The PDK used here is IHP SG13G2 with a modified .lib file: the timing, capacitance and power values were changed, while the .lef, .gds and wire RC files are unchanged. All results below are for the modified .lib, and differ from what the original PDK gives.

**src/rtl/eth_rst_pkg.sv**
```systemverilog
// Shared types and defaults for the Ethernet PLL reset sequencer.
package eth_rst_pkg;

  // Sequencer states, in the order a clean power-up walks through them.
  typedef enum logic [1:0] {
    PLL_RST   = 2'd0,
    WAIT_LOCK = 2'd1,
    STABLE    = 2'd2,
    RUN       = 2'd3
  } eth_rst_state_t;

  localparam int DEF_PLL_RST_CYCLES      = 16;
  localparam int DEF_LOCK_TIMEOUT_CYCLES = 65536;
  localparam int DEF_LOCK_STABLE_CYCLES  = 1024;
  localparam int DEF_SYNC_STAGES         = 2;

  // Width of the saturating lock-loss counter.
  localparam int RELOCK_W = 8;

  // Largest of three cycle counts; sizes the shared state counter.
  function automatic int max3(input int a, input int b, input int c);
    int m;
    m = (a > b) ? a : b;
    m = (m > c) ? m : c;
    return m;
  endfunction

endpackage

```
**src/rtl/cdc_sync_bit.sv**
```systemverilog
// N-stage single-bit synchronizer with synchronous clear to 0.
module cdc_sync_bit #(
  parameter int STAGES = 2
) (
  input  logic clk,
  input  logic rst,
  input  logic d,
  output logic q
);

  logic [STAGES-1:0] sync;

  // Shift the asynchronous bit through the flop chain.
  always_ff @(posedge clk) begin
    if (rst) begin
      sync <= {STAGES{1'b0}};
    end else begin
      sync <= {sync[STAGES-2:0], d};
    end
  end

  assign q = sync[STAGES-1];

endmodule

```
**src/rtl/rst_mgmt_eth.sv**
```systemverilog
// Ethernet PLL reset sequencer: pulses the PLL reset, qualifies lock,
// then releases the Ethernet-domain reset request. Runs on the board clock.
module rst_mgmt_eth
  import eth_rst_pkg::*;
#(
  parameter int PLL_RST_CYCLES      = DEF_PLL_RST_CYCLES,
  parameter int LOCK_TIMEOUT_CYCLES = DEF_LOCK_TIMEOUT_CYCLES,
  parameter int LOCK_STABLE_CYCLES  = DEF_LOCK_STABLE_CYCLES,
  parameter int SYNC_STAGES         = DEF_SYNC_STAGES
) (
  input  logic                clk_in,
  input  logic                rst_in,
  input  logic                clk_locked_i,
  output logic                pll_rst_o,
  output logic                eth_rst_o,
  output logic                ready_o,
  output logic [RELOCK_W-1:0] relock_cnt_o,
  output logic                timeout_o
);

  localparam int CNT_MAX = max3(PLL_RST_CYCLES, LOCK_TIMEOUT_CYCLES, LOCK_STABLE_CYCLES);
  localparam int CNT_W   = $clog2(CNT_MAX + 1);

  localparam logic [CNT_W-1:0] CNT_ZERO    = {CNT_W{1'b0}};
  localparam logic [CNT_W-1:0] CNT_ONE     = {{(CNT_W-1){1'b0}}, 1'b1};
  localparam logic [CNT_W-1:0] PLL_LAST    = CNT_W'(PLL_RST_CYCLES - 1);
  localparam logic [CNT_W-1:0] TIMEOUT_LAST = CNT_W'(LOCK_TIMEOUT_CYCLES - 1);
  localparam logic [CNT_W-1:0] STABLE_LAST = CNT_W'(LOCK_STABLE_CYCLES - 1);

  localparam logic [RELOCK_W-1:0] RELOCK_MAX = {RELOCK_W{1'b1}};
  localparam logic [RELOCK_W-1:0] RELOCK_ONE = {{(RELOCK_W-1){1'b0}}, 1'b1};

  eth_rst_state_t   state;
  eth_rst_state_t   state_nxt;
  logic [CNT_W-1:0] cnt;
  logic             lock_s;
  logic             timeout_evt;
  logic             relock_evt;

  cdc_sync_bit #(
    .STAGES(SYNC_STAGES)
  ) u_lock_sync (
    .clk (clk_in),
    .rst (rst_in),
    .d   (clk_locked_i),
    .q   (lock_s)
  );

  // Next-state decode plus the single-cycle timeout / relock events.
  always_comb begin
    state_nxt   = state;
    timeout_evt = 1'b0;
    relock_evt  = 1'b0;
    case (state)
      PLL_RST: begin
        // Lock seen while the PLL is held in reset is meaningless; ignore it.
        if (cnt == PLL_LAST) begin
          state_nxt = WAIT_LOCK;
        end else begin
          state_nxt = PLL_RST;
        end
      end
      WAIT_LOCK: begin
        if (lock_s) begin
          state_nxt = STABLE;
        end else if (cnt == TIMEOUT_LAST) begin
          state_nxt   = PLL_RST;
          timeout_evt = 1'b1;
        end else begin
          state_nxt = WAIT_LOCK;
        end
      end
      STABLE: begin
        // Any drop restarts qualification from scratch via WAIT_LOCK.
        if (!lock_s) begin
          state_nxt = WAIT_LOCK;
        end else if (cnt == STABLE_LAST) begin
          state_nxt = RUN;
        end else begin
          state_nxt = STABLE;
        end
      end
      RUN: begin
        // A lock loss after release always gets a full PLL re-reset.
        if (!lock_s) begin
          state_nxt  = PLL_RST;
          relock_evt = 1'b1;
        end else begin
          state_nxt = RUN;
        end
      end
      default: begin
        state_nxt = PLL_RST;
      end
    endcase
  end

  // State, shared counter and next-state-decoded registered outputs.
  always_ff @(posedge clk_in) begin
    if (rst_in) begin
      state        <= PLL_RST;
      cnt          <= CNT_ZERO;
      pll_rst_o    <= 1'b1;
      eth_rst_o    <= 1'b1;
      ready_o      <= 1'b0;
      relock_cnt_o <= {RELOCK_W{1'b0}};
      timeout_o    <= 1'b0;
    end else begin
      state <= state_nxt;
      if (state_nxt != state) begin
        cnt <= CNT_ZERO;
      end else if (state == RUN) begin
        cnt <= CNT_ZERO;
      end else begin
        cnt <= cnt + CNT_ONE;
      end
      pll_rst_o <= (state_nxt == PLL_RST);
      eth_rst_o <= (state_nxt != RUN);
      ready_o   <= (state_nxt == RUN);
      if (timeout_evt) begin
        timeout_o <= 1'b1;
      end
      if (relock_evt && (relock_cnt_o != RELOCK_MAX)) begin
        relock_cnt_o <= relock_cnt_o + RELOCK_ONE;
      end
    end
  end

endmodule

```
**config.mk**
```make
export PLATFORM = ihp-sg13g2
export DESIGN_NAME = rst_mgmt_eth
export DESIGN_NICKNAME = d
export VERILOG_FILES = /design/src/rtl/eth_rst_pkg.sv /design/src/rtl/cdc_sync_bit.sv /design/src/rtl/rst_mgmt_eth.sv
export SDC_FILE = /design/constraint.sdc
export NUM_CORES = 1
export LEC_CHECK = 0
export BUFFER_PORTS_ARGS = -buffer_cell sg13g2_buf_4
export CORE_MARGIN = 22
export CORE_UTILIZATION = 25
export DETAILED_ROUTE_END_ITERATION = 10
export LIB_FILES = /design/modified/sg13g2_stdcell_typ_1p20V_25C.lib
export SYNTH_ARGS = -nofsm -noshare
export SYNTH_HDL_FRONTEND = slang
export SYNTH_SLANG_ARGS = --single-unit
```
**constraint.sdc**
```tcl
create_clock -name clk_in -period 2.8 [get_ports clk_in]
set_clock_uncertainty 0.05 [all_clocks]
set_input_delay 0.56 -clock clk_in [delete_from_list [all_inputs] [get_ports clk_in]]
set_output_delay 0.56 -clock clk_in [all_outputs]
set_load 0.005 [all_outputs]
```
**ihp-sg13g2_excerpts/config.mk**
```make
# Excerpt of ihp-sg13g2/config.mk
# A value set with ?= is a default, which the design's own settings replace.
export DONT_USE_CELLS += \
sg13g2_lgcp_1 \
sg13g2_sighold \
sg13g2_slgcp_1 \
sg13g2_dfrbp_2
export IO_PLACER_V ?= Metal2
export IO_PLACER_H ?= Metal3
export MIN_ROUTING_LAYER    ?= Metal2
export MAX_ROUTING_LAYER    ?= Metal5
```
**ihp-sg13g2_excerpts/tech.lef**
```lef
# Excerpt of ihp-sg13g2/lef/sg13g2_tech.lef
LAYER Metal2
  TYPE ROUTING ;
  DIRECTION VERTICAL ;
  PITCH 0.48 ;
  WIDTH 0.20 ;
END Metal2
LAYER Metal3
  TYPE ROUTING ;
  DIRECTION HORIZONTAL ;
  PITCH 0.42 ;
  WIDTH 0.20 ;
END Metal3
LAYER Metal4
  TYPE ROUTING ;
  DIRECTION VERTICAL ;
  PITCH 0.48 ;
  WIDTH 0.20 ;
END Metal4
LAYER Metal5
  TYPE ROUTING ;
  DIRECTION HORIZONTAL ;
  PITCH 0.42 ;
  WIDTH 0.20 ;
END Metal5
# Excerpt of ihp-sg13g2/lef/sg13g2_stdcell.lef
SITE CoreSite
  CLASS CORE ;
  SIZE 0.48 BY 3.78 ;
END CoreSite
```
**ihp-sg13g2_excerpts/setRC.tcl**
```tcl
# Excerpt of ihp-sg13g2/setRC.tcl
# Resistance in kohm and capacitance in pF, per um of wire. Final timing uses extracted values instead.
set_layer_rc -layer Metal2 -resistance 2.53519E-03 -capacitance 1.69121E-04
set_layer_rc -layer Metal3 -resistance 1.54329E-03 -capacitance 1.82832E-04
set_layer_rc -layer Metal4 -resistance 6.31424E-04 -capacitance 1.66454E-04
set_layer_rc -layer Metal5 -resistance 6.84051E-04 -capacitance 8.57431E-05
set_wire_rc -signal -resistance 2.07259E-03 -capacitance 1.73072E-04
set_wire_rc -clock -resistance 2.48603E-03 -capacitance 1.44812E-04
```
**ihp-sg13g2_excerpts/modified/cells.lib**
```liberty
/* modified .lib (not the original values) */
/* An excerpt, not the whole library; the values are the modified ones that the flow read. Cells:
   for some kinds of gate, the type with the most total area after synthesis of the first run. Some
   cells of the worst setup path after synthesis of the first run are included. Delay tables are
   given for some arcs of that path, cut to the rows and columns near its slews and loads. Where
   several tables fit an arc's edges, the slowest sets its delay; tables that set no delay on this
   path are left out. Further tables are examples, with their first few index points only.
   Everything else is left out. */
/* /design/modified/sg13g2_stdcell_typ_1p20V_25C.lib (modified) */
library (sg13g2_stdcell_typ_1p20V_25C) {
  delay_model : table_lookup;
  capacitive_load_unit (1,pf);
  leakage_power_unit : "1pW";
  time_unit : "1ns";
  voltage_unit : "1V";
  input_threshold_pct_fall : 50;
  input_threshold_pct_rise : 50;
  nom_voltage : 1.2;
  output_threshold_pct_fall : 50;
  output_threshold_pct_rise : 50;
  slew_lower_threshold_pct_fall : 20;
  slew_lower_threshold_pct_rise : 20;
  slew_upper_threshold_pct_fall : 80;
  slew_upper_threshold_pct_rise : 80;
  power_lut_template (POWER_7x7ds1) {
    variable_1 : input_transition_time;
    variable_2 : total_output_net_capacitance;
  }
  lu_table_template (TIMING_DELAY_7x7ds1) {
    variable_1 : input_net_transition;
    variable_2 : total_output_net_capacitance;
  }
  power_lut_template (passive_POWER_7x1ds1) {
    variable_1 : input_transition_time;
  }
  cell (sg13g2_a21o_1) {
    area : 12.7008;
    pin (X) {
      direction : "output";
      function : "((A1*A2)+B1)";
      timing () {
        related_pin : "B1";
        timing_sense : positive_unate;
        timing_type : combinational;
        when : "(A1 * !A2)";
        cell_fall (TIMING_DELAY_7x7ds1) {
          index_1 ("0.0186, 0.0966");
          index_2 ("0.001, 0.0234, 0.039");
          values ( \
            "0.145126, 0.249152, 0.307029", \
            "0.197306, 0.301931, 0.36032" \
          );
        }
      }
    }
    pin (A1) {
      direction : "input";
      capacitance : 0.00266323;
    }
    pin (A2) {
      direction : "input";
      capacitance : 0.00275119;
    }
    pin (B1) {
      direction : "input";
      capacitance : 0.002579;
    }
  }
  cell (sg13g2_a21oi_1) {
    area : 9.072;
    cell_leakage_power : 97.3055;
    pin (Y) {
      direction : "output";
      function : "!((A1*A2)+B1)";
    }
    pin (A1) {
      direction : "input";
      capacitance : 0.00295364;
    }
    pin (A2) {
      direction : "input";
      capacitance : 0.0029885;
    }
    pin (B1) {
      direction : "input";
      capacitance : 0.00282072;
    }
  }
  cell (sg13g2_and2_1) {
    area : 9.072;
    cell_leakage_power : 104.584;
    pin (X) {
      direction : "output";
      function : "(A*B)";
    }
    pin (A) {
      direction : "input";
      capacitance : 0.00322905;
    }
    pin (B) {
      direction : "input";
      capacitance : 0.00322087;
    }
  }
  cell (sg13g2_and4_2) {
    area : 16.3296;
    pin (X) {
      direction : "output";
      function : "(A*B*C*D)";
      timing () {
        related_pin : "B";
        timing_sense : positive_unate;
        timing_type : combinational;
        cell_rise (TIMING_DELAY_7x7ds1) {
          index_1 ("0.0966, 0.174");
          index_2 ("0.001, 0.0468");
          values ( \
            "0.321253, 0.492302", \
            "0.366458, 0.539444" \
          );
        }
      }
    }
    pin (A) {
      direction : "input";
      capacitance : 0.00301456;
    }
    pin (B) {
      direction : "input";
      capacitance : 0.00316558;
    }
    pin (C) {
      direction : "input";
      capacitance : 0.0031628;
    }
    pin (D) {
      direction : "input";
      capacitance : 0.00317132;
    }
  }
  cell (sg13g2_buf_16) {
    area : 45.36;
    cell_leakage_power : 942.065;
    pin (X) {
      direction : "output";
      function : "A";
      timing () {
        related_pin : "A";
        timing_sense : positive_unate;
        timing_type : combinational;
        cell_rise (TIMING_DELAY_7x7ds1) {
          index_1 ("0.0186, 0.0966");
          index_2 ("0.001, 0.3744, 0.624");
          values ( \
            "0.0710814, 0.165026, 0.220984", \
            "0.118885, 0.214346, 0.270185" \
          );
        }
      }
    }
    pin (A) {
      direction : "input";
      capacitance : 0.0182434;
    }
  }
  cell (sg13g2_buf_4) {
    area : 14.5152;
    pin (X) {
      direction : "output";
      function : "A";
      timing () {
        related_pin : "A";
        timing_sense : positive_unate;
        timing_type : combinational;
        cell_rise (TIMING_DELAY_7x7ds1) {
          index_1 ("0.0186, 0.0966");
          index_2 ("0.001, 0.0936");
          values ( \
            "0.0899956, 0.186019", \
            "0.142954, 0.24048" \
          );
        }
      }
    }
    pin (A) {
      direction : "input";
      capacitance : 0.0039613;
    }
  }
  cell (sg13g2_dfrbpq_1) {
    area : 48.9888;
    cell_leakage_power : 357.361;
    pin (Q) {
      direction : "output";
      function : "IQ";
      timing () {
        related_pin : "CLK";
        timing_sense : non_unate;
        timing_type : rising_edge;
        cell_rise (TIMING_DELAY_7x7ds1) {
          index_1 ("0.0186, 0.0966, 0.174");
          index_2 ("0.001, 0.0234, 0.039, 0.0648");
          values ( \
            "0.17038, 0.241496, 0.28871, 0.367049", \
            "0.211332, 0.283075, 0.330416, 0.408364", \
            "0.239312, 0.310923, 0.358251, 0.436187" \
          );
        }
      }
    }
    pin (CLK) {
      direction : "input";
      capacitance : 0.00288047;
      internal_power () {
        rise_power (passive_POWER_7x1ds1) {
          index_1 ("0.0186, 0.0966, 0.174");
          values ( \
            "0.0130352, 0.0125794, 0.0126105" \
          );
        }
      }
    }
    pin (D) {
      direction : "input";
      capacitance : 0.0014764;
    }
    pin (RESET_B) {
      direction : "input";
      capacitance : 0.00529013;
    }
    ff (IQ,IQN) {
      clear : "RESET_B'";
      clocked_on : "CLK";
      next_state : "D";
    }
  }
  cell (sg13g2_inv_1) {
    area : 5.4432;
    cell_leakage_power : 36.5419;
    pin (Y) {
      direction : "output";
      function : "!(A)";
      timing () {
        related_pin : "A";
        timing_sense : negative_unate;
        timing_type : combinational;
        cell_rise (TIMING_DELAY_7x7ds1) {
          index_1 ("0.0186, 0.0966, 0.174");
          index_2 ("0.001, 0.0234, 0.039");
          values ( \
            "0.0263228, 0.108668, 0.164015", \
            "0.0509868, 0.163045, 0.220598", \
            "0.0633079, 0.206118, 0.270383" \
          );
        }
      }
    }
    pin (A) {
      direction : "input";
      capacitance : 0.00372769;
    }
  }
  cell (sg13g2_nand2_1) {
    area : 7.2576;
    cell_leakage_power : 69.0588;
    pin (Y) {
      direction : "output";
      function : "!(A*B)";
    }
    pin (A) {
      direction : "input";
      capacitance : 0.00346312;
    }
    pin (B) {
      direction : "input";
      capacitance : 0.00357374;
    }
  }
  cell (sg13g2_nand4_1) {
    area : 10.8864;
    pin (Y) {
      direction : "output";
      function : "!(A*B*C*D)";
      timing () {
        related_pin : "C";
        timing_sense : negative_unate;
        timing_type : combinational;
        cell_rise (TIMING_DELAY_7x7ds1) {
          index_1 ("0.0186, 0.0966");
          index_2 ("0.001, 0.0234");
          values ( \
            "0.0424391, 0.124299", \
            "0.0821563, 0.179822" \
          );
        }
      }
    }
    pin (A) {
      direction : "input";
      capacitance : 0.00344524;
    }
    pin (B) {
      direction : "input";
      capacitance : 0.00361241;
    }
    pin (C) {
      direction : "input";
      capacitance : 0.00363488;
    }
    pin (D) {
      direction : "input";
      capacitance : 0.00359921;
    }
  }
  cell (sg13g2_nor2_1) {
    area : 7.2576;
    cell_leakage_power : 78.7773;
    pin (Y) {
      direction : "output";
      function : "!(A+B)";
      internal_power () {
        related_pin : "B";
        rise_power (POWER_7x7ds1) {
          index_1 ("0.0186, 0.0966");
          index_2 ("0.001, 0.0234, 0.039");
          values ( \
            "0.00334937, 0.00397583, 0.00397959", \
            "0.00322429, 0.00359603, 0.00364929" \
          );
        }
      }
    }
    pin (A) {
      direction : "input";
      capacitance : 0.00325353;
    }
    pin (B) {
      direction : "input";
      capacitance : 0.00312339;
    }
  }
  cell (sg13g2_nor2_2) {
    area : 10.8864;
    pin (Y) {
      direction : "output";
      function : "!(A+B)";
      timing () {
        related_pin : "A";
        timing_sense : negative_unate;
        timing_type : combinational;
        cell_fall (TIMING_DELAY_7x7ds1) {
          index_1 ("0.0186, 0.0966, 0.174");
          index_2 ("0.001, 0.0234, 0.039");
          values ( \
            "0.0245906, 0.0528496, 0.0711264", \
            "0.0508455, 0.0956446, 0.118238", \
            "0.0656125, 0.12458, 0.152966" \
          );
        }
      }
    }
    pin (A) {
      direction : "input";
      capacitance : 0.00620955;
    }
    pin (B) {
      direction : "input";
      capacitance : 0.00599662;
    }
  }
  cell (sg13g2_o21ai_1) {
    area : 9.072;
    cell_leakage_power : 117.775;
    pin (Y) {
      direction : "output";
      function : "!((A1+A2)*B1)";
      timing () {
        related_pin : "A1";
        timing_sense : negative_unate;
        timing_type : combinational;
        cell_rise (TIMING_DELAY_7x7ds1) {
          index_1 ("0.0186, 0.0966");
          index_2 ("0.001, 0.0234, 0.039");
          values ( \
            "0.0962518, 0.322023, 0.476617", \
            "0.137302, 0.368686, 0.523688" \
          );
        }
      }
    }
    pin (A1) {
      direction : "input";
      capacitance : 0.00438302;
    }
    pin (A2) {
      direction : "input";
      capacitance : 0.00434278;
    }
    pin (B1) {
      direction : "input";
      capacitance : 0.00417252;
    }
  }
  cell (sg13g2_or3_1) {
    area : 12.7008;
    cell_leakage_power : 119.485;
    pin (X) {
      direction : "output";
      function : "(A+B+C)";
      timing () {
        related_pin : "A";
        timing_sense : positive_unate;
        timing_type : combinational;
        cell_rise (TIMING_DELAY_7x7ds1) {
          index_1 ("0.0186, 0.0966");
          index_2 ("0.001, 0.0234");
          values ( \
            "0.0671387, 0.137485", \
            "0.10966, 0.180416" \
          );
        }
      }
    }
    pin (A) {
      direction : "input";
      capacitance : 0.00256829;
    }
    pin (B) {
      direction : "input";
      capacitance : 0.00250235;
    }
    pin (C) {
      direction : "input";
      capacitance : 0.00237905;
    }
  }
  cell (sg13g2_tiehi) {
    area : 7.2576;
    cell_leakage_power : 38.9043;
    pin (L_HI) {
      direction : "output";
      function : "1";
    }
  }
  cell (sg13g2_xnor2_1) {
    area : 14.5152;
    cell_leakage_power : 165.552;
    pin (Y) {
      direction : "output";
      function : "!(A^B)";
      timing () {
        related_pin : "A";
        timing_sense : non_unate;
        timing_type : combinational;
        cell_rise (TIMING_DELAY_7x7ds1) {
          index_1 ("0.0186, 0.0966");
          index_2 ("0.001, 0.0234");
          values ( \
            "0.0516763, 0.177094", \
            "0.0778409, 0.207654" \
          );
        }
      }
      internal_power () {
        related_pin : "B";
        rise_power (POWER_7x7ds1) {
          index_1 ("0.0186, 0.0966, 0.174");
          index_2 ("0.001, 0.0234");
          values ( \
            "0.011932, 0.0118824", \
            "0.0114262, 0.0116627", \
            "0.0114346, 0.0116836" \
          );
        }
      }
    }
    pin (A) {
      direction : "input";
      capacitance : 0.00528448;
    }
    pin (B) {
      direction : "input";
      capacitance : 0.00478301;
    }
  }
}
```
The following results are with the modified .lib, not the original.
After elaboration in Yosys (flattened, before gate mapping). Cells that the tools add are included.

Multiplexer cells: 12. Reductions and logical operators: 4. Add/sub/neg operators: 2. Equal/unequal tests: 10.

Operators with widths (count): $add A17 B1 Y17 const B (1); $eq A17 B10 Y1 const B (1); $eq A17 B16 Y1 const B (1); $eq A17 B4 Y1 const B (1); $add A8 B1 Y8 const B (1); $mux W1 (8); $ne A8 B8 Y1 const B (1); $pmux W2 S4 (1); $eq A2 B2 Y1 const B (3); $mux W2 (3); $logic_not A2 Y1 (2); $reduce_or A3 Y1 (1); $eq A2 B1 Y1 const B (1); $ne A2 B2 Y1 (1); $ne A2 B2 Y1 const B (1); $logic_and A1 B1 Y1 (1).

Bits of input ports: 3. Register bits after elaboration: 33. Logic and storage cells: 36.

Logic depth before layout (Yosys ltp). Gate-level depths: netlist of the first run.

Depth in word-level cells: 6. Mapped depth: 8.

Modules after synthesis. From an unflattened synthesis of the first run, not the netlist that was laid out.

Cells, all modules: 161. Area, all modules: 2903.0 µm².

Modules (own cells, without submodules): rst_mgmt_eth (times used 1, area each 2779.7 µm², sequential area each 1518.7 µm², cells an instance 156); cdc_sync_bit (times used 1, area each 123.4 µm², sequential area each 98.0 µm², cells an instance 5).

Worst setup path after synthesis of the first run. No wires, ideal clock.

Kind: reg2reg. Start point: register cnt[0]. End point: register cnt[12]. Setup time: 0.132 ns. Arrival time: 1.368 ns. Stages on the path, launching flop included: 8. Required time: 2.618 ns. Buffers on the path: 2. Path slack: 1.250 ns. Cell sequence: dfrbpq_1 > and4_2 > nand3_1 > a21o_1 > nand4_1 > buf_4 > buf_16 > nor2_2.

Longest elaborated chain between the ends: 6.

Ends and longest elaborated chain: from (decl) (line rst_mgmt_eth.sv:35) `logic [CNT_W-1:0] cnt;`; from (signal assigned) (line rst_mgmt_eth.sv:115) `cnt <= cnt + CNT_ONE;`; $eq A17 B10 Y1 / $eq A17 B16 Y1 (equally long branches) (line rst_mgmt_eth.sv:77, rst_mgmt_eth.sv:66); $mux W1 (on tied branches) (line rst_mgmt_eth.sv:77, rst_mgmt_eth.sv:66); $mux W2 (on tied branches) (line rst_mgmt_eth.sv:75, rst_mgmt_eth.sv:64); $pmux W2 S4 (line rst_mgmt_eth.sv:54) `case (state)`; $ne A2 B2 Y1 (line rst_mgmt_eth.sv:110) `if (state_nxt != state) begin`; $reduce_or A3 Y1 (no line).

Several ways; a longest one is shown, not always the timed one. A chain may end at the register's enable or synchronous reset.

Final worst setup path of the first run.
Start point: register cnt[0]. End point: register cnt[4].

The elaborated chain is that of the path after synthesis.

Use of the excerpt's cells after synthesis of the first run.
Instances and area: dfrbpq_1 (count 33, area 1616.6 µm²); xnor2_1 (count 14, area 203.2 µm²); nor2_1 (count 24, area 174.2 µm²); nand2_1 (count 17, area 123.4 µm²); nor2_2 (count 10, area 108.9 µm²); nand4_1 (count 5, area 54.4 µm²); a21oi_1 (count 5, area 45.4 µm²); buf_16 (count 1, area 45.4 µm²); buf_4 (count 2, area 29.0 µm²); o21ai_1 (count 3, area 27.2 µm²); a21o_1 (count 2, area 25.4 µm²); or3_1 (count 2, area 25.4 µm²); and2_1 (count 2, area 18.1 µm²); and4_2 (count 1, area 16.3 µm²); inv_1 (count 3, area 16.3 µm²); tiehi (count 1, area 7.3 µm²); types not in the excerpt (10) (count 44, area 477.2 µm²); all cells (count 169, area 3013.7 µm²).

Cell delays on the worst setup path before layout of the first run. No wires, ideal clock.

Kind: reg2reg. Clock arrival at the launching flip-flop: 0.0000 ns.

Arcs: dfrbpq_1 (arc CLK->Q, edges rise->rise, input transition 0.0000 ns, fanout 6, load 0.0254 pF, arc delay 0.2375 ns); and4_2 (arc B->X, edges rise->rise, input transition 0.1210 ns, fanout 4, load 0.0157 pF, arc delay 0.3907 ns); nand3_1 (arc A->Y, edges rise->fall, input transition 0.1161 ns, fanout 1, load 0.0025 pF, arc delay 0.1065 ns); a21o_1 (arc B1->X, edges fall->fall, input transition 0.0860 ns, fanout 3, load 0.0102 pF, arc delay 0.2330 ns); nand4_1 (arc C->Y, edges fall->rise, input transition 0.0787 ns, fanout 1, load 0.0041 pF, arc delay 0.0862 ns); buf_4 (arc A->X, edges rise->rise, input transition 0.0692 ns, fanout 7, load 0.0379 pF, arc delay 0.1630 ns); buf_16 (arc A->X, edges rise->rise, input transition 0.0706 ns, fanout 10, load 0.0616 pF, arc delay 0.1184 ns); nor2_2 (arc A->Y, edges rise->fall, input transition 0.0398 ns, fanout 1, load 0.0015 pF, arc delay 0.0325 ns).

Arrival time: 1.3677 ns. Required time: 2.6180 ns. Path slack: 1.2503 ns.

The following results are with the modified .lib, not the original.
==> results.cfg, run 1 <==
[hold_path]
min_from = u_lock_sync.sync[0]
hold_depth = 1
min_to = u_lock_sync.sync[1]
hold_path.class = flip-flop to flip-flop

[place]
place.gp.congestion = 0.4812
dp_hpwl_um = 3337
dpl_cell_area_mm2 = 0.003397
portBuffers = 14

[floorplanning]
dieArea_mm2 = 0.02365
row_count = 28
taps = 0
io-pin-count = 15
die_w_um = 153.8
die_height_um = 153.8
start_util = 0.2602
core_region_area_mm2 = 0.01158

[finish]
antennaDiodeCount = 0
drive_gt1_frac = 0.1818
syn_to_final_growth_pct = 19.15
nFillCells = 769
post-route-cell-area_mm2 = 0.003591
finalNetCount = 229

[worst_setup_path]
r2r_end = cnt[4]
crit_fanout = 7
max_stage_delay_ns = 0.42
crit_slowest_cell = and4_2
worstSetupPathType = flip-flop to flip-flop
critical_path_required_ns = 2.92
r2r-start = cnt[0]
cp-end-kind = flip-flop
r2r_cells = 6
worstPathCellList = and4_2 > nand3_1 > a21o_1 > nand4_1 > buf_1 > nor2_1
reg2reg_slack_ns = 1.00
cp-start-kind = flip-flop
crit_arrival_ns = 1.92

[synth]
ys_seq_area_frac = 0.5364
yosysMostFrequentCell = dfrbpq_1
synth.area.top_cells = dfrbpq_1 (54%), xnor2_1 (6.7%), nor2_1 (5.8%)
synth-main-ff-cell = dfrbpq_1
synthTopCellsByCount = dfrbpq_1 (33), nor2_1 (24), nand2_1 (17)
netlist.area_leader.share = 0.5364
synth.cell_area_mm2 = 0.003014
yosys.cell_types.count = 26
avgSynthCellArea_um2 = 17.83
ys.warnings.count = 1
synth_cells = 169
ys_seq_elements = 33
yosysTopAreaCell = dfrbpq_1

[flow_run]
maxCapViolCount = 0

[route]
wl_per_cell_um = 19.14
vias = 1218
routed_wl_um = 4422
detail-route-antenna-nets = 0
first_pass_iters = 4
drc_errors = 0
first_iter_violations = 67
vias_per_cell = 5.273

[grt]
grt_pass1_vias = 1239
grt_max_degree = 9
grt_pass1_wl_um = 7077
grt_overflow = 0
antenna_found_initial = 0
grt_use_total = 0.02772

[pwr]
combPwrFrac = 0.018
p_sw_w = 0.0001332
p_leak_nw = 346.7
switching_share = 0.1195
pwr-share-seq = 0.676
ir_drop_mv = 2.101
clkPwrFrac = 0.306
p_per_area_mw_per_mm2 = 310.4
p_int_w = 0.0009811

[sta]
setup_viol = 0
drv_slew = 0
drv_fanout = 0
final_hold_viol_count = 0
tightestPinTransition_ns = 0.4349
slew_headroom = 0.8266
period_needed_ns = 1.797
rsz0062_at_grt = no
max_freq_ghz = 0.5565
period_share = 0.6417
tns_ns = 0

[clock_tree]
cts_buffer_depth = 2
h-tree-depth = 3
cts_tree = done
clk_latency_ns = 0.30
numCtsBuffers = 9
ctsResizeCount = 0
clk_pin_slew_ns = 0.05
clock_sinks = 33
clockRootBuffer = buf_4
hold_buffers = 0
cts_setup_buffers = 0

[status]
outcome = complete, no violations
metrics by stage:
| step | total power (W) | util | hold WS [ns] | std cells | setup WS [ns] |
|---|---|---|---|---|---|
| finish | 0.001115 | 0.3100 | 0.2371 | 231 | 1.003 |
| global route | 0.001146 | 0.3100 | 0.2530 | 231 | 0.8359 |
| CTS | 0.001124 | 0.3100 | 0.2389 | 231 | 1.004 |
| detailed placement | 0.0007843 | 0.2932 | 0.2235 | 215 | 1.029 |
| global placement | 0.0007840 | 0.2932 | 0.2224 | 215 | 1.078 |
| floorplan | 0.0007836 | - | 0.2174 | 201 | 1.250 |
power by group through the flow:
stage | Combinational (W) | Clock [W] | Sequential, W
after floorplan | 0.0000192 | 0 | 0.000764
after global placement | 0.0000192 | 0 | 0.000765
after detailed placement | 0.0000192 | 0 | 0.000765
after CTS | 0.0000195 | 0.000351 | 0.000753
after global routing | 0.0000227 | 0.000371 | 0.000753
final | 0.0000199 | 0.000341 | 0.000754
worst max path at each step:
stage / from / endpoint / slack, ns / depth (start not counted)
after floorplan: cnt[0] / cnt[12] / 1.25 / 7
after global placement: cnt[8] / cnt[4] / 1.08 / 6
after detailed placement: cnt[0] / cnt[4] / 1.03 / 6
after CTS: cnt[0] / cnt[3] / 1.00 / 6
after global routing: state[0] / cnt[4] / 0.84 / 7
final: cnt[0] / cnt[4] / 1.00 / 6
cell families after synthesis:
logic type / Yosys count / synth area share
simple gates: 96 / 0.2902
xor+xnor: 22 / 0.1060
flops: 33 / 0.5364
buf+inv: 7 / 0.03251
other cells: 1 / 0.002408
compound gates: 10 / 0.03251
flip-flops by register name (all words and copies together) (netlist names):
signal            cells
ready_o               1
cnt                  17
u_lock_sync.sync      2
eth_rst_o             1
timeout_o             1
pll_rst_o             1
state                 2
relock_cnt_o          8
critical path, delay by kind of cell, from the launching register on:
kind | cells | cell delay (ns)
and+or+nand+nor | 4 | 0.76
buffers and inverters | 1 | 0.30
DFF | 1 | 0.28
AOI/OAI and AO/OA | 1 | 0.27
cell type report:
cell class	instances	area, um^2	area share
multi-input cells	128	1292	0.3598
inverters	3	16.33	0.004548
repair buffers	18	232.2	0.06468
tie cells	33	239.5	0.06670
flip-flops and latches	33	1617	0.4502
clock buffers	16	194.1	0.05407
cell usage in the layout (no fill, tap or decap), types with 8 or more instances in the layout:
cell,Yosys,routed
buf_4,2,23
dfrbpq_1,33,33
nand2_1,17,17
nand3_1,11,11
nor2_1,24,24
nor2_2,10,10
nor3_1,8,8
tiehi,1,33
xnor2_1,14,14
xor2_1,8,8
metal layers:
metal   routed length [um]  part of all wire  GRT usage  vias to the layer above
Metal2                2427              0.55    0.07250                      520
Metal1                   -                 -          -                      682
Metal3                1892              0.43    0.04173                       16
Metal5                   0                 0          0                        -
Metal4                 102             0.023  0.0003887                        0
(Power assumes the default switching activity.)
==> run 2, diff against run 1 <==
--- a/config.mk
+++ b/config.mk
@@ -5,6 +5,7 @@
 export SDC_FILE = /design/constraint.sdc
 export NUM_CORES = 1
 export LEC_CHECK = 0
+export ABC_AREA = 1
 export BUFFER_PORTS_ARGS = -buffer_cell sg13g2_buf_4
 export CORE_MARGIN = 22
 export CORE_UTILIZATION = 25
==> constraint.sdc (replaced) <==
create_clock -name clk_in -period 1.8 [get_ports clk_in]
set_clock_uncertainty 0.05 [all_clocks]
set_input_delay 0.36 -clock clk_in [delete_from_list [all_inputs] [get_ports clk_in]]
set_output_delay 0.36 -clock clk_in [all_outputs]
set_load 0.005 [all_outputs]
The following results are with the modified .lib, not the original.
==> run 2 against run 1 <==
Synthesized area shrank 6.0%; hold slack lost 0.052 ns; power grew 57%; worst setup slack lost 1.1 ns; final area grew 6.5%; first-iteration DRC count shrank 34%; flip-flop and latch count is the same; critical endpoint is now cnt[10]; the run now ends with setup timing unresolved; global-route usage grew 0.31 points; register-to-register slack lost 1.1 ns; highest routed layer unchanged.
==> results.cfg, run 2 <==
[clock_tree]
hold_buffers = 0
cts_tree = done
clk_latency_ns = 0.30
clock_sinks = 33
h-tree-depth = 3
cts_buffer_depth = 2
clockRootBuffer = buf_4
clk_pin_slew_ns = 0.05
numCtsBuffers = 9

[route]
detail-route-antenna-nets = 0
routed_wl_um = 4479
vias_per_cell = 4.717
vias = 1198
first_pass_iters = 4
first_iter_violations = 44
drc_errors = 0
wl_per_cell_um = 17.63

[finish]
finalNetCount = 252
syn_to_final_growth_pct = 35.04
final_util = 0.3533
reg_top3 = cnt: 17 flops, relock_cnt_o: 8 flops
layout_commonest_cell = tiehi
mostFrequentLayoutCells = tiehi (33), dfrbpq_1 (30), buf_1 (24)
regArea_mm2 = 0.001622
antennaDiodeCount = 0
drive_gt1_frac = 0.2677
post-route-cell-area_mm2 = 0.003825
multiInputGateArea_mm2 = 0.001152
max_flop_register = cnt
nFillCells = 732
largest_register_ffs = 17

[synth]
avgSynthCellArea_um2 = 17.27
synth_cells = 164
netlist.area_leader.share = 0.5708
synth.area.top_cells = dfrbpq_1 (57%), nor3_1 (8.3%), xnor2_1 (6.7%)
synthTopCellsByCount = dfrbpq_1 (33), nor3_1 (26), inv_1 (21)
synth-main-ff-cell = dfrbpq_1
synth.cell_area_mm2 = 0.002832
ys_seq_elements = 33
yosysTopAreaCell = dfrbpq_1
yosys.cell_types.count = 24
yosysMostFrequentCell = dfrbpq_1
ys_seq_area_frac = 0.5708
ys.warnings.count = 1

[sta]
period_needed_ns = 1.889
rsz0062_at_grt = yes
fin_ws_ns = -0.08861
tightestPinTransition_ns = 0.2437
setup_viol = 20
drv_slew = 0
max_freq_ghz = 0.5295
period_share = 1.049
timing.hold.ws_ns = 0.1849
final_hold_viol_count = 0
drv_fanout = 0
slew_headroom = 0.9028

[pwr]
p_sw_w = 0.0002094
fin_total_pwr_w = 0.001746
combPwrFrac = 0.024
p_int_w = 0.001537
p_per_area_mw_per_mm2 = 456.6
clkPwrFrac = 0.304
p_leak_nw = 304.4
pwr-share-seq = 0.672
switching_share = 0.1199
ir_drop_mv = 3.461

[floorplanning]
taps = 0
die_height_um = 150.4
row_count = 27
io-pin-count = 15
die_w_um = 150.4
dieArea_mm2 = 0.02263
core_region_area_mm2 = 0.01083
start_util = 0.2616

[worst_setup_path]
reg2reg_slack_ns = -0.09
cp-end-kind = flip-flop
crit_fanout = 3
crit_arrival_ns = 2.01
critical_path_required_ns = 1.92
r2r_end = cnt[10]
worstPathCellList = inv_8 > nor3_2 > nand3_1 > nor3_2 > nand3_1 > nor3_2 > nand3_1 > nor3_2 > nor2b_2 > nor2_2 > buf_2 > nor3_1
crit_slowest_cell = dfrbpq_2
max_stage_delay_ns = 0.26
r2r-start = cnt[2]
r2r_cells = 12
worstSetupPathType = flip-flop to flip-flop
worst_path_most_repeated_cell = nor3_2
cp-start-kind = flip-flop

[place]
dpl_cell_area_mm2 = 0.003442
pre_cts_ws_ns = -0.1627
dp_hpwl_um = 3350
place.gp.congestion = 0.4953
portBuffers = 14

[status]
outcome = finished with violations
violations = setup timing

[hold_path]
hold_depth = 2
min_from = clk_locked_i
min_to = u_lock_sync.sync[0]
hold_path.class = primary input to flip-flop

[grt]
grt_use_total = 0.03077
grt_max_degree = 9
grt_pass1_wl_um = 7516
antenna_found_initial = 0
grt_overflow = 0
grt_pass1_vias = 1287

[flow_run]
maxCapViolCount = 0
-- run 2: timing repair --
| action | in CTS | in global routing |
|---|---|---|
| endpoints found under the setup margin | 22 | 24 |
| pin swaps | 4 | 4 |
| resized for setup | 18 | 6 |
| setup buffers | 7 | 2 |
-- run 2: cell type report --
| type | count | share of cell area |
|---|---|---|
| flip-flops and latches | 33 | 0.4241 |
| multi-input cells | 105 | 0.3012 |
| repair buffers | 45 | 0.1267 |
| tie cells | 33 | 0.06262 |
| clock buffers | 16 | 0.05076 |
| inverters | 22 | 0.03463 |
-- run 2: critical path: cells and delay by family, from the launching register on --
family,cells,cell delay [ns]
buffers and inverters,2,0.20
AND/OR/NAND/NOR,10,1.25
flip-flops,1,0.26
-- run 2: through the flow --
stage	TNS, ns	cells
final	-1.541	254
after floorplan	-5.368	196
after detailed placement	-2.523	230
after global routing	-5.359	254
after CTS	-1.120	253
after global placement	-0.7140	230
-- run 2: logic make-up (layout without fill, tap and decap cells) --
group | count (synthesis) | after routing | synth area share
AND/OR/NAND/NOR | 82 | 82 | 0.2639
flip-flops | 33 | 33 | 0.5708
buffers and inverters | 25 | 83 | 0.06022
other | 1 | 33 | 0.002562
XOR/XNOR | 15 | 15 | 0.07687
AO/OA/AOI/OAI | 8 | 8 | 0.02562
-- run 2: worst max path at each step --
stage,start,endpoint,slack [ns],depth (start not counted)
2_1_floorplan,cnt[0],cnt[10],-0.33,12
3_3_place_gp,cnt[2],cnt[15],-0.08,11
3_5_place_dp,cnt[2],cnt[15],-0.16,11
4_1_cts,cnt[2],cnt[10],-0.07,12
5_1_grt,cnt[0],cnt[9],-0.27,12
6_report,cnt[2],cnt[10],-0.09,12
-- run 2: power by group through the flow --
stage | combinational, W | clock, W | sequential (W)
6_report | 0.0000425 | 0.000531 | 0.00117
5_1_grt | 0.0000471 | 0.000584 | 0.00117
4_1_cts | 0.0000411 | 0.000548 | 0.00117
3_5_place_dp | 0.0000370 | 0 | 0.00119
3_3_place_gp | 0.0000371 | 0 | 0.00119
2_1_floorplan | 0.0000240 | 0 | 0.00119
-- run 2: layer usage --
layer,global-route usage,vias up,wire length (um)
Metal5,0,-,0
Metal1,-,700,-
Metal2,0.07930,488,2595
Metal4,0,0,26
Metal3,0.04762,10,1857
==> run 3, diff against run 2 <==
--- a/config.mk
+++ b/config.mk
@@ -7,9 +7,11 @@
 export LEC_CHECK = 0
 export ABC_AREA = 1
 export BUFFER_PORTS_ARGS = -buffer_cell sg13g2_buf_4
+export CORE_ASPECT_RATIO = 0.7
 export CORE_MARGIN = 22
 export CORE_UTILIZATION = 25
 export DETAILED_ROUTE_END_ITERATION = 10
+export HOLD_SLACK_MARGIN = 0.15
 export LIB_FILES = /design/modified/sg13g2_stdcell_typ_1p20V_25C.lib
 export SYNTH_ARGS = -nofsm -noshare
 export SYNTH_HDL_FRONTEND = slang
The following results are with the modified .lib, not the original.
==> run 3 against run 2 <==
The flow still finishes with violations (setup timing); critical path type unchanged; hold slack improved by 0.0082 ns; via count increased by 5.3%; worst setup slack got worse by 0.099 ns; maximum frequency decreased by 5.0%; power up 0.54%.
==> results.cfg, run 3 (synthesis gave the netlist of run 2 again) <==
[status]
outcome = finished with violations
violations = setup timing

[sta]
tns_ns = -3.505
timing.hold.ws_ns = 0.1931
period_needed_ns = 1.988
drv_fanout = 0
setup_viol = 22
drv_slew = 0
slew_headroom = 0.8954
rsz0062_at_grt = yes
tightestPinTransition_ns = 0.2622
max_freq_ghz = 0.5030
final_hold_viol_count = 0
fin_ws_ns = -0.1880
period_share = 1.104

[clock_tree]
clockRootBuffer = buf_4
numCtsBuffers = 9
h-tree-depth = 3
cts_tree = done
clk_pin_slew_ns = 0.05
clk_latency_ns = 0.31
clock_sinks = 33
cts_buffer_depth = 2

[grt]
grt_max_degree = 9
grt_overflow = 0
grt_pass1_wl_um = 7358
grt_pass1_vias = 1289
antenna_found_initial = 0
grt_use_total = 0.03016

[pwr]
fin_total_pwr_w = 0.001756
p_per_area_mw_per_mm2 = 458.6
ir_drop_mv = 4.163
p_leak_nw = 313.5

[finish]
largest_register_ffs = 17
syn_to_final_growth_pct = 35.17
post-route-cell-area_mm2 = 0.003828
drive_gt1_frac = 0.2319
reg_top3 = cnt: 17 flops, relock_cnt_o: 8 flops
fin_cells = 263
layout_commonest_cell = tiehi
max_flop_register = cnt
finalNetCount = 261
mostFrequentLayoutCells = tiehi (33), dfrbpq_1 (30), buf_1 (30)
antennaDiodeCount = 0
nFillCells = 725

[worst_setup_path]
cp-start-kind = flip-flop
critical_path_required_ns = 1.93
crit_buf_inv = 1
crit_slowest_cell = dfrbpq_2
worstSetupPathType = flip-flop to flip-flop
crit_fanout = 6
crit_arrival_ns = 2.12
worstPathCellList = nand2_2 > nor3_2 > nand3_1 > nor3_2 > nand3_1 > nor3_2 > nand3_1 > nor3_2 > nor2b_2 > nor2_2 > buf_4 > nor3_1
cp-end-kind = flip-flop
worst_path_most_repeated_cell = nor3_2
max_stage_delay_ns = 0.22
critical_path.top_delay_family = simple AND/OR/NAND/NOR gates

[floorplanning]
die_w_um = 171.2
core_region_area_mm2 = 0.01102
die_height_um = 133.1
start_util = 0.2571
taps = 0
dieArea_mm2 = 0.02278
io-pin-count = 15
row_count = 23

[route]
first_iter_violations = 42
vias_per_cell = 4.798
first_pass_iters = 4
dr_wl_metal3_um = 1950
detail-route-antenna-nets = 0
routed_wl_um = 4667
vias = 1262
wl_metal2_um = 2647
metal4_length_um = 62
wl_per_cell_um = 17.75
drc_errors = 0

[place]
dp.cells = 227
dp_hpwl_um = 3103
dpl_cell_area_mm2 = 0.003391
place.gp.congestion = 0.4549
portBuffers = 14

[hold_path]
hold_path.class = primary input to flip-flop

[flow_run]
maxCapViolCount = 0
==> run 3: cell count changes in the layout (fill, tap and decap cells not counted) <==
cell	before	now
buf_1	24	30
buf_2	11	13
buf_4	23	24
buf_8	3	2
dlygate4sd3_1	0	1
nand2_1	5	6
nand2_2	4	3
nor2_1	19	18
nor2_2	2	3
nor3_1	15	24
nor3_2	16	7
==> run 3: report_power, final <==
group	internal (W)	switching, W
clock	0.000348	0.000192
combinational	0.0000216	0.0000215
sequential	0.00117	0.00000413
==> run 3: worst reg2reg max path: stages (launching register included) <==
cell and delay (ns):
dfrbpq_2 0.22, nand2_2 0.08, nor3_2 0.13, nand3_1 0.19, nor3_2 0.14, nand3_1 0.19
nor3_2 0.13, nand3_1 0.20, nor3_2 0.14, nor2b_2 0.06, nor2_2 0.11, buf_4 0.18
nor3_1 0.05
==> run 3: layout make-up <==
type                    count  area [um^2]  share of cell area
flip-flops and latches     33         1622              0.4237
multi-input cells         105         1087              0.2839
repair buffers             54        553.4              0.1445
tie cells                  33        239.5             0.06256
clock buffers              16        194.1             0.05071
inverters                  22        132.5             0.03460
==> run 3: layer usage <==
metal,GRT usage,part of all wire,up-vias
Metal5,0,0.0015,-
Metal4,0,0.013,2
Metal3,0.04875,0.42,16
Metal2,0.07486,0.57,525
Metal1,-,-,719
==> run 3: final timing paths <==
kind	cells past startpoint	from	endpoint	slack (ns)
setup / recovery	12	cnt[1]	cnt[0]	-0.19
hold / removal	2	rst_in	relock_cnt_o[2]	0.19
setup reg to reg	12	cnt[1]	cnt[0]	-0.19
hold reg to reg	1	u_lock_sync.sync[0]	u_lock_sync.sync[1]	0.22
==> run 3: what timing repair did <==
item / in CTS / in global routing
hold endpoints to repair: 0 / 1
setup buffers: 23 / 3
hold buffers: 0 / 1
endpoints found under the setup margin: 21 / 22
resized for setup: 8 / 13
pin swaps: 3 / 8
==> run 3: through the flow <==
step,util,worst slack [ns]
floorplan,-,-0.3303
global placement,0.3078,0.008485
detailed placement,0.3078,-0.1189
CTS,0.3411,-0.1356
global route,0.3475,-0.3837
finish,0.3475,-0.1880
